File: src/rtl/energy_monitor_pkg.sv
// Shared types and constants for the energy monitor pipeline.
// Holds the spin vector assembler FSM encoding and perf counter width.
package energy_monitor_pkg;

    typedef enum logic {
        ASM_FILL  = 1'b0,
        ASM_VALID = 1'b1
    } asm_state_e;

    localparam int PERF_CNT_WIDTH = 32;

endpackage

File: src/rtl/spin_asm_word_counter.sv
// Mod-NUM_WORDS word index counter for the streaming stages.
// clr_i has priority over inc_i; last_o flags the final index.
module spin_asm_word_counter #(
    parameter int NUM_WORDS = 8,
    parameter int CNTWIDTH  = (NUM_WORDS > 1) ? $clog2(NUM_WORDS) : 1
) (
    input  logic                clk_i,
    input  logic                rst_i,
    input  logic                clr_i,
    input  logic                inc_i,
    output logic [CNTWIDTH-1:0] idx_o,
    output logic                last_o
);

    localparam logic [CNTWIDTH-1:0] LAST_IDX = CNTWIDTH'(NUM_WORDS - 1);

    assign last_o = (idx_o == LAST_IDX);

    always_ff @(posedge clk_i) begin
        if (rst_i || clr_i) begin
            idx_o <= '0;
        end else if (inc_i) begin
            if (last_o) begin
                idx_o <= '0;
            end else begin
                idx_o <= idx_o + 1'b1;
            end
        end
    end

endmodule

File: src/rtl/spin_vector_assembler.sv
// Assembles narrow stream words into one DATAWIDTH-bit spin vector.
// Define SPIN_ASM_PERF_EN to add delivered-vector and stall counters.
module spin_vector_assembler
    import energy_monitor_pkg::*;
#(
    parameter int DATAWIDTH = 256,
    parameter int WORDWIDTH = 32
) (
    input  logic                 clk_i,
    input  logic                 rst_i,
    input  logic                 en_i,
    input  logic                 flush_i,
    input  logic                 word_valid_i,
    output logic                 word_ready_o,
    input  logic [WORDWIDTH-1:0] word_i,
    output logic                 vec_valid_o,
    input  logic                 vec_ready_i,
    output logic [DATAWIDTH-1:0] vec_o
`ifdef SPIN_ASM_PERF_EN
    ,
    output logic [PERF_CNT_WIDTH-1:0] vec_count_o,
    output logic [PERF_CNT_WIDTH-1:0] stall_count_o
`endif
);

    localparam int NUM_WORDS = DATAWIDTH / WORDWIDTH;
    localparam int CNTWIDTH  = (NUM_WORDS > 1) ? $clog2(NUM_WORDS) : 1;

    if (DATAWIDTH % WORDWIDTH != 0) begin : g_bad_ratio
        $error("DATAWIDTH must be a multiple of WORDWIDTH");
    end
    if (NUM_WORDS < 1) begin : g_bad_words
        $error("NUM_WORDS must be at least 1");
    end

    asm_state_e          state_q;
    asm_state_e          state_d;
    logic [CNTWIDTH-1:0] idx;
    logic                idx_last;
    logic                word_hs;
    logic                vec_hs;

    assign word_ready_o = en_i & ~flush_i & ~rst_i & (state_q == ASM_FILL);
    assign word_hs      = word_valid_i & word_ready_o;
    assign vec_valid_o  = (state_q == ASM_VALID);
    // A flush in the same cycle cancels the downstream transfer.
    assign vec_hs       = vec_valid_o & vec_ready_i & en_i & ~flush_i & ~rst_i;

    spin_asm_word_counter #(
        .NUM_WORDS (NUM_WORDS),
        .CNTWIDTH  (CNTWIDTH)
    ) u_word_counter (
        .clk_i  (clk_i),
        .rst_i  (rst_i),
        .clr_i  (flush_i),
        .inc_i  (word_hs),
        .idx_o  (idx),
        .last_o (idx_last)
    );

    always_ff @(posedge clk_i) begin
        if (rst_i) begin
            state_q <= ASM_FILL;
        end else begin
            state_q <= state_d;
        end
    end

    always_comb begin
        state_d = state_q;
        if (flush_i) begin
            state_d = ASM_FILL;
        end else begin
            unique case (state_q)
                ASM_FILL: begin
                    if (word_hs && idx_last) begin
                        state_d = ASM_VALID;
                    end
                end
                ASM_VALID: begin
                    if (vec_hs) begin
                        state_d = ASM_FILL;
                    end
                end
                default: state_d = ASM_FILL;
            endcase
        end
    end

    always_ff @(posedge clk_i) begin
        if (rst_i) begin
            vec_o <= '0;
        end else if (word_hs) begin
            for (int k = 0; k < NUM_WORDS; k++) begin
                if (idx == CNTWIDTH'(k)) begin
                    vec_o[k*WORDWIDTH +: WORDWIDTH] <= word_i;
                end
            end
        end
    end

`ifdef SPIN_ASM_PERF_EN
    always_ff @(posedge clk_i) begin
        if (rst_i) begin
            vec_count_o   <= '0;
            stall_count_o <= '0;
        end else begin
            if (vec_hs) begin
                vec_count_o <= vec_count_o + 1'b1;
            end
            if (vec_valid_o && !vec_ready_i && en_i) begin
                stall_count_o <= stall_count_o + 1'b1;
            end
        end
    end
`endif

endmodule

File: config.mk
export PLATFORM = asap7
export DESIGN_NAME = spin_vector_assembler
export DESIGN_NICKNAME = d
export VERILOG_FILES = /design/src/rtl/energy_monitor_pkg.sv /design/src/rtl/spin_asm_word_counter.sv /design/src/rtl/spin_vector_assembler.sv
export SDC_FILE = /design/constraint.sdc
export NUM_CORES = 1
export LEC_CHECK = 0
export ABC_AREA = 1
export BUFFER_PORTS_ARGS = -buffer_cell BUFx2_ASAP7_75t_R
export CORE_ASPECT_RATIO = 0.6
export CORE_MARGIN = 0.5
export CORE_UTILIZATION = 57
export CORNER = WC
export CTS_CLUSTER_DIAMETER = 5
export CTS_CLUSTER_SIZE = 24
export DETAILED_ROUTE_END_ITERATION = 16
export GPL_ROUTABILITY_DRIVEN = 0
export GPL_TIMING_DRIVEN = 1
export HOLD_SLACK_MARGIN = 15.0
export PLACE_DENSITY = 0.91
export SKIP_CTS_REPAIR_TIMING = 1
export SYNTH_ARGS = -nofsm -noshare
export SYNTH_HDL_FRONTEND = slang
export SYNTH_SLANG_ARGS = --single-unit
File: constraint.sdc
# times in ps, capacitances in fF
create_clock -name clk_i -period 450 [get_ports clk_i]
set_clock_uncertainty 5 [all_clocks]
set_input_delay 22.5 -clock clk_i [delete_from_list [all_inputs] [get_ports clk_i]]
set_output_delay 22.5 -clock clk_i [all_outputs]
set_load 1 [all_outputs]
==> metrics, run 1 <==
status=completed; GR Util M4=0.04611; final hold slack=17.77 ps; Post-Syn Area=203.3 µm²; Ant. Diodes=0; Least-Margin Pin Slew=275.0 ps; vias in the first global route=13400; Nets=1872; slowest stage cell on the critical path=DFFHQNx1; Vias per Instance=7.677; busiest grt layer=M2; WS Path Type=reg -> reg; Hold Path Origin=word_valid_i; synthesis-to-layout area growth=20.85%; Setup TNS Final=0 ps; GR Overflow Total=0; CP max stage delay=103 ps; area share of the leading cell type in the synthesized netlist=0.3730; DRC=0; Max Clock Freq=2252 MHz; core area=354.3 µm²; crit-path cells=NAND3x2 > BUFx2 > NOR3x1 > BUFx6f > NAND3x1 > AOI21x1; CP top delay family=simple AND/OR/NAND/NOR gates; asr flop ratio synth=0; register bit count reported by yosys=260; Crit. End Element=register; M2 Use GR=0.3593; hpwl dp=3430 µm; total power=1.333 mW; Crit. Startpoint=vec_valid_o; worst skew pair latency=140 ps; CTS Buf Count=29; Static Leakage=3181 nW; Post-DRT Antenna Nets=0; Row Count=54; worst min path class=in -> reg; width of the die=25.38 µm; layout cell share with drive strength beyond 1=0.2963; Synth top cells by count=INVx1 (268), DFFHQNx1 (260), AOI21x1 (258), NAND3x1 (256), OAI21x1 (224); Main synth FF type=DFFHQNx1; Pwr Density=5425 nW/µm²; largest net degree at the start of global routing=55; WP data required=560 ps; Fillers=1472; post-synth cell types=19; final setup fails=0; Final Slew Violations=0; First-pass DRT Iterations=7; Synth area leader=DFFHQNx1; clock root cell=BUFx8; yosys warns=1; M3 GRT Util=0.2807; WP data arrival=554 ps; die area=396.6 µm²; GRT Total Usage=0.1459; Syn Inst Count=1491; crit start category=register; minimum clock period=444.0 ps; clk slew on worst S/H paths=20 ps; PortBufs=295; final WL=5052 µm; synth top area cells=DFFHQNx1 (37%), NAND3x1 (20%), AOI21x1 (15%); # Max-Cap Violations=0; WL per Instance=2.572 µm; CTS tree=built; initial drt markers=275; Worst Path Buf+Inv=2; part of the Yosys area used for sequential elements=0.3730; Final Hold Vio Count=0; worst vdd ir=2.474 mV; DR vias=15080; crit path max fanout=39; first-pass GRT wire length=7337 µm; FF-to-FF Start=vec_valid_o; Synth Area per Inst=0.1363 µm²; most numerous cell in the Yosys netlist=INVx1; Clock Sinks=260; Clock Tree Buf Depth=3; Top Ports=296; die height=15.63 µm; CTS H-tree lvls=1; Initial Util=0.5737; RSZ-0062 raised after global routing=false; final worst-path cycle share=0.9868; Net Count, Synth=1529; Slew headroom=0.1408
## layer usage
| layer | vias up | wire, µm | part of all wire |
|---|---|---|---|
| M4 | 248 | 777 | 0.15 |
| M2 | 8062 | 1729 | 0.34 |
| M5 | 0 | 168 | 0.033 |
| M3 | 1281 | 2376 | 0.47 |
| M1 | 5486 | - | - |
| M7 | - | 0 | 0 |
| M6 | 0 | 0 | 0 |
## registers in the layout, indices dropped and copies added, names as in the netlist
| name | flops |
|---|---|
| vec_o | 256 |
| u_word_counter.idx_o | 3 |
| vec_valid_o | 1 |
## layout make-up
type / instances / area [µm²] / share of cell area
multi-input cells: 793 / 102.8 / 0.4183
flip-flops and latches: 260 / 75.82 / 0.3086
repair buffers: 482 / 37.69 / 0.1534
inverters: 268 / 11.88 / 0.04837
clock buffers: 40 / 11.69 / 0.04760
well taps: 108 / 3.149 / 0.01282
clock inverters: 13 / 2.654 / 0.01080
## through the flow
| step | worst slack, ps | std cells | instance area [µm²] | util |
|---|---|---|---|---|
| detailed placement | 27.84 | 1804 | 223.5 | 0.6308 |
| finish | 5.961 | 1964 | 245.6 | 0.6933 |
| global route | 2.596 | 1964 | 245.6 | 0.6933 |
| global placement | 37.61 | 1804 | 223.5 | 0.6308 |
| floorplan | 55.12 | 1491 | 203.3 | - |
| CTS | 15.34 | 1857 | 237.8 | 0.6713 |
## placed cells by master, fill, tap and decap left out, types with 2 or more instances in the layout
cell / n
BUFx6f: 22
AOI21x1: 258
NAND3x1: 256
NOR3x1: 2
CKINVDCx5p33: 2
BUFx3: 16
INVx1: 264
DFFHQNx1: 260
BUFx24: 4
AO21x1: 3
INVx5: 2
AND2x2: 4
NOR2x1: 4
INVx4: 3
NOR2x2: 3
NAND2x1: 34
INVx3: 5
BUFx8: 4
BUFx16f: 26
BUFx5: 14
OAI21x1: 224
BUFx10: 4
BUFx2: 431
CKINVDCx8: 2
## worst register-to-register path, stage by stage (launching register included)
cell      delay (ps)
DFFHQNx1         103
NAND3x2           43
BUFx2             45
NOR3x1            36
BUFx6f            61
NAND3x1          104
AOI21x1           23
## final timing paths
check	endpoint	slack, ps	depth (start not counted)
setup / recovery	vec_o[177]	6	6
hold / removal	vec_o[34]	18	6
setup reg to reg	vec_o[177]	6	6
hold reg to reg	vec_o[5]	87	3
## power breakdown
group,total (mW),switching (mW),internal [mW]
registers,0.545,0.000556,0.544
logic,0.0810,0.0581,0.0207
clock network,0.707,0.256,0.450
## logic make-up (layout without fill, tap and decap cells)
group,count (synthesis),count (layout),share of synthesized area
AOI/OAI and AO/OA,486,486,0.2784
xor gates and xnor gates,1,1,0.0007890
buffers and inverters,438,803,0.1214
DFF,260,260,0.3730
and+or+nand+nor,306,306,0.2264
(Power assumes the default switching activity.)
==> inputs of run 2 (changes only) <==
--- a/config.mk
+++ b/config.mk
@@ -6,7 +6,7 @@
 export NUM_CORES = 1
 export LEC_CHECK = 0
 export ABC_AREA = 1
-export BUFFER_PORTS_ARGS = -buffer_cell BUFx2_ASAP7_75t_R
+export BUFFER_PORTS_ARGS = -buffer_cell BUFx4_ASAP7_75t_R
 export CORE_ASPECT_RATIO = 0.6
 export CORE_MARGIN = 0.5
 export CORE_UTILIZATION = 57
==> run 2 against run 1 <==
  * Worst setup slack better by 1.9 ps
  * Worst hold slack better by 1.5 ps
  * Routed wire length down 0.63%
  * Critical path type unchanged
  * Critical endpoint is now vec_o[77]
  * Largest cell class unchanged
  * Highest routed layer is now M6
==> metrics, run 2 (same netlist as run 1, synthesis figures left out) <==
Routed M4 length=753 µm (was 777 µm); WL per Instance=2.608 µm (was 2.572 µm); Ant. Diodes=0 (unchanged); Sequential Power Share=0.436 (was 0.409); CTS Buf Count=27 (was 29); most frequent cells in the layout=BUFx4 (294), INVx1 (264), DFFHQNx1 (260) (was BUFx2 (431), INVx1 (264), DFFHQNx1 (260)); largest net degree at the start of global routing=68 (was 55); Hold Path Origin=word_i[31] (was word_valid_i); Vias per Instance=7.826 (was 7.677); worst vdd ir=3.071 mV (was 2.474 mV); GRT Total Usage=0.1461 (was 0.1459); Int Power=0.9318 mW (was 1.014 mW); synthesis-to-layout area growth=23.21% (was 20.85%); Row Count=54 (unchanged); final WL=5020 µm (was 5052 µm); largest register by flop count=vec_o (unchanged); die height=15.63 µm (unchanged); Top Ports=296 (unchanged); final worst-path cycle share=0.9826 (was 0.9868); GR Overflow Total=0 (unchanged); Crit. End Element=register (unchanged); Switching Fraction=0.2518 (was 0.2364); RSZ-0062 raised after global routing=false (unchanged); core area=354.3 µm² (unchanged); # Max-Cap Violations=0 (unchanged); status=completed (unchanged); Final Slew Violations=0 (unchanged); First-pass DRT Iterations=6 (was 7); WP data required=540 ps (was 560 ps); Initial Util=0.5737 (unchanged); Clock Power Share=0.499 (was 0.530); reg2reg setup slack=8 ps (was 6 ps); R2R Path End=vec_o[77] (was vec_o[177]); DR vias=15070 (was 15080); die area=396.6 µm² (unchanged); total power=1.250 mW (was 1.333 mW); width of the die=25.38 µm (unchanged); M3 WL=2373 µm (was 2376 µm); hold path depth=5 (was 6); first-pass GRT wire length=7351 µm (was 7337 µm); Post-DRT Antenna Nets=0 (unchanged); DRC=0 (unchanged); Least-Margin Pin Slew=300.5 ps (was 275.0 ps); CTS tree=built (unchanged); worst slack, placed=26.69 ps (was 27.84 ps); WS Path Type=reg -> reg (unchanged); final setup fails=0 (unchanged); PortBufs=295 (unchanged); CTS H-tree lvls=1 (unchanged); Slew headroom=0.06088 (was 0.1408); clock root cell=BUFx8 (unchanged); Setup TNS Final=0 ps (unchanged); worst hold endpoint=vec_o[191] (was vec_o[34]); final worst slack=7.833 ps (was 5.961 ps); Clock Sinks=260 (unchanged); Largest register FFs=256 (unchanged); crit path max fanout=19 (was 39); FF-to-FF Start=vec_valid_o (unchanged); layout cell share with drive strength beyond 1=0.2812 (was 0.2963); Clock Tree Buf Depth=3 (unchanged); Max Clock Freq=2262 MHz (was 2252 MHz); M2 wire length=1707 µm (was 1729 µm); Fillers=1487 (was 1472); minimum clock period=442.2 ps (was 444.0 ps); NetSw=0.3148 mW (was 0.3151 mW); initial drt markers=329 (was 275); crit start category=register (unchanged); WP data arrival=532 ps (was 554 ps); Nets=1836 (was 1872); worst min path class=in -> reg (unchanged); commonest non-fill, non-tap cell in the layout=BUFx4 (was BUFx2); worst skew pair latency=141 ps (was 140 ps); combinational group share of total power=0.066 (was 0.061); cells on worst reg2reg path=7 (was 6); Pwr Density=4992 nW/µm² (was 5425 nW/µm²); hpwl dp=3405 µm (was 3430 µm); clk slew on worst S/H paths=20 ps (about the same); Static Leakage=3634 nW (was 3181 nW); Final Hold Vio Count=0 (unchanged); vias in the first global route=13300 (was 13400)
-- run 2: cell types whose count changed in the layout (fill, tap and decap cells not counted), moves of 3 or more --
cell	before	now
BUFx4	0	294
BUFx3	16	19
BUFx10	4	0
BUFx5	14	10
BUFx2	431	98
BUFx6f	22	26
-- run 2: through the flow --
stage                     instance area [µm²]  instances    util  hold slack (ps)
after floorplan                         203.3       1491       -            40.60
after global placement                  232.0       1799  0.6548            59.35
after detailed placement                232.0       1799  0.6548            60.13
after CTS                               244.7       1847  0.6907           -88.44
after global routing                    250.4       1925  0.7069            17.57
final                                   250.4       1925  0.7069            19.26
-- run 2: worst max-delay path, stage by stage, from the launching register on --
cell and delay (ps):
DFFHQNx1 97, NAND3x2 52, NOR2x2 40, NAND2x1 36, BUFx6f 44, BUFx5 63, OAI21x1 29, AOI21x1 24
-- run 2: metal layers --
| metal | GRT usage | vias up | share of wire |
|---|---|---|---|
| M1 | - | 5411 | - |
| M2 | 0.3582 | 8138 | 0.34 |
| M3 | 0.2823 | 1254 | 0.47 |
| M4 | 0.04826 | 261 | 0.15 |
| M5 | 0.02535 | 2 | 0.036 |
| M6 | 0 | 0 | 0.00060 |
| M7 | 0 | - | 0 |
-- run 2: worst max path at each step --
stage / startpoint / endpoint / slack [ps] / depth (start not counted)
after floorplan: u_word_counter.idx_o[2] / vec_o[227] / 55 / 8
after detailed placement: vec_valid_o / vec_o[20] / 27 / 7
after CTS: vec_valid_o / vec_o[77] / 6 / 7
after global placement: vec_valid_o / vec_o[78] / 40 / 7
final: vec_valid_o / vec_o[77] / 8 / 7
after global routing: vec_valid_o / vec_o[48] / 2 / 7
-- run 2: final cells by class --
class | instances | area, µm² | area share
sequential | 260 | 75.82 | 0.3027
clock buffer | 31 | 9.287 | 0.03708
multi-input combinational | 793 | 102.8 | 0.4103
inverter | 268 | 11.88 | 0.04745
clock inverter | 17 | 3.441 | 0.01374
tap | 108 | 3.149 | 0.01257
timing repair buffer | 448 | 44.10 | 0.1761
-- run 2: power groups by stage --
stage / logic, mW / registers [mW] / clock network [mW]
after floorplan: 0.0565 / 0.561 / 0
final: 0.0822 / 0.545 / 0.623
after global placement: 0.0723 / 0.561 / 0
after global routing: 0.0845 / 0.544 / 0.642
after detailed placement: 0.0727 / 0.561 / 0
after CTS: 0.0728 / 0.545 / 0.622
==> inputs of run 3 (changes only) <==
--- a/config.mk
+++ b/config.mk
@@ -11,6 +11,7 @@
 export CORE_MARGIN = 0.5
 export CORE_UTILIZATION = 57
 export CORNER = WC
+export CTS_BUF_LIST = BUFx8_ASAP7_75t_R BUFx16f_ASAP7_75t_R
 export CTS_CLUSTER_DIAMETER = 5
 export CTS_CLUSTER_SIZE = 24
 export DETAILED_ROUTE_END_ITERATION = 16
--- a/constraint.sdc
+++ b/constraint.sdc
@@ -3,4 +3,4 @@
 set_clock_uncertainty 5 [all_clocks]
 set_input_delay 22.5 -clock clk_i [delete_from_list [all_inputs] [get_ports clk_i]]
 set_output_delay 22.5 -clock clk_i [all_outputs]
-set_load 1 [all_outputs]
+set_load 0.5 [all_outputs]
==> run 3 against run 2 <==
  * Die area unchanged
  * Sequential power about the same
  * Register-to-register slack got worse by 4 ps
  * Critical path type unchanged
  * Largest power group unchanged
==> metrics, run 3 (same netlist as run 1, synthesis figures left out) <==
CTS Buf Count=27 (unchanged); clock root cell=BUFx8 (unchanged); die height=15.63 µm (unchanged); most frequent cells in the layout=BUFx4 (294), INVx1 (265), DFFHQNx1 (260) (was BUFx4 (294), INVx1 (264), DFFHQNx1 (260)); DRC=0 (unchanged); final hold slack=20.09 ps (was 19.26 ps); Largest register FFs=256 (unchanged); Setup TNS Final=0 ps (unchanged); GR Overflow Total=0 (unchanged); CTS H-tree lvls=1 (unchanged); cells on worst reg2reg path=6 (was 7); total power=1.240 mW (was 1.250 mW); Fillers=1477 (was 1487); Clock Tree Buf Depth=3 (unchanged); largest register by flop count=vec_o (unchanged); reg2reg setup slack=4 ps (was 8 ps); Ant. Diodes=0 (unchanged); Row Count=54 (unchanged); non-filler cells in the finished layout=1925 (unchanged); status=completed (unchanged); Sequential Power Share=0.439 (was 0.436); Clock Sinks=260 (unchanged); First-pass DRT Iterations=6 (unchanged); Least-Margin Pin Slew=308.1 ps (was 300.5 ps); die area=396.6 µm² (unchanged); worst min path class=in -> reg (unchanged); width of the die=25.38 µm (unchanged); final WL=5025 µm (was 5020 µm); WS Path Type=reg -> reg (unchanged); NetSw=0.3147 mW (was 0.3148 mW); Post-DRT Antenna Nets=0 (unchanged); PortBufs=295 (unchanged); crit path max fanout=45 (was 19); Clock Power Share=0.495 (was 0.499); worst vdd ir=3.071 mV (about the same); WP data arrival=537 ps (was 532 ps); first-pass GRT wire length=7345 µm (was 7351 µm); hpwl dp=3405 µm (unchanged); core area=354.3 µm² (unchanged); Switching Fraction=0.2538 (was 0.2518); Nets=1836 (unchanged); initial drt markers=342 (was 329); Top Ports=296 (unchanged); commonest non-fill, non-tap cell in the layout=BUFx4 (unchanged); layout cell share with drive strength beyond 1=0.2807 (was 0.2812); CTS tree=built (unchanged); Vias per Instance=7.883 (was 7.826); synthesis-to-layout area growth=23.13% (was 23.21%); largest net degree at the start of global routing=68 (unchanged); # Max-Cap Violations=0 (unchanged); combinational group share of total power=0.066 (about the same); Slew headroom=0.03711 (was 0.06088); WL per Instance=2.610 µm (was 2.608 µm); crit start category=register (unchanged); final setup fails=0 (unchanged); vias in the first global route=13300 (about the same); worst skew pair latency=141 ps (about the same); Placed Cells=1799 (unchanged); GRT Total Usage=0.1459 (was 0.1461); minimum clock period=445.7 ps (was 442.2 ps); Static Leakage=3630 nW (was 3634 nW); Max Clock Freq=2244 MHz (was 2262 MHz); hold path depth=5 (unchanged); Final Slew Violations=0 (unchanged); DR vias=15180 (was 15070); Crit. End Element=register (unchanged); Final Hold Vio Count=0 (unchanged); WP data required=541 ps (was 540 ps); Pwr Density=4955 nW/µm² (was 4992 nW/µm²); final worst-path cycle share=0.9905 (was 0.9826); clk slew on worst S/H paths=20 ps (about the same); Int Power=0.9216 mW (was 0.9318 mW); Initial Util=0.5737 (unchanged)
run 3: routing by layer:
layer,vias to the layer above,routed length [µm],track usage
M1,5411,-,-
M2,8263,1711,0.3569
M3,1255,2390,0.2834
M4,246,749,0.04758
M5,0,173,0.02483
M6,0,0,0
M7,-,0,0
run 3: path summary, 6_finish.rpt:
path / end / startpoint
max: vec_o[108] / vec_valid_o
max reg2reg: vec_o[108] / vec_valid_o
min: vec_o[191] / word_i[31]
min reg2reg: vec_o[157] / vec_o[157]
run 3: cell type report:
| class | count | area, µm² | share of cell area |
|---|---|---|---|
| timing repair buffer | 448 | 44.13 | 0.1763 |
| clock buffer | 30 | 9.040 | 0.03612 |
| multi-input combinational | 793 | 102.8 | 0.4106 |
| clock inverter | 18 | 3.485 | 0.01392 |
| tap | 108 | 3.149 | 0.01258 |
| sequential | 260 | 75.82 | 0.3029 |
| inverter | 268 | 11.88 | 0.04748 |
run 3: per-stage QoR:
stage | util | setup slack [ps] | cell area, µm²
floorplan | - | 55.12 | 203.3
global placement | 0.6548 | 40.02 | 232.0
detailed placement | 0.6548 | 26.69 | 232.0
CTS | 0.6902 | 5.456 | 244.5
global route | 0.7064 | -0.3363 | 250.3
finish | 0.7064 | 4.281 | 250.3
run 3: power by group through the flow:
| stage | logic [mW] | registers (mW) | clock network (mW) |
|---|---|---|---|
| after global routing | 0.0842 | 0.544 | 0.633 |
| after CTS | 0.0725 | 0.545 | 0.612 |
| after detailed placement | 0.0723 | 0.561 | 0 |
| after floorplan | 0.0562 | 0.561 | 0 |
| final | 0.0819 | 0.544 | 0.614 |
| after global placement | 0.0720 | 0.561 | 0 |
run 3: critical path, stage by stage, from the launching register on:
cell      delay, ps
DFFHQNx1         98
NAND3x2          52
NOR2x2           40
NAND2x1          36
BUFx8            67
OAI21x1          40
AOI21x1          24
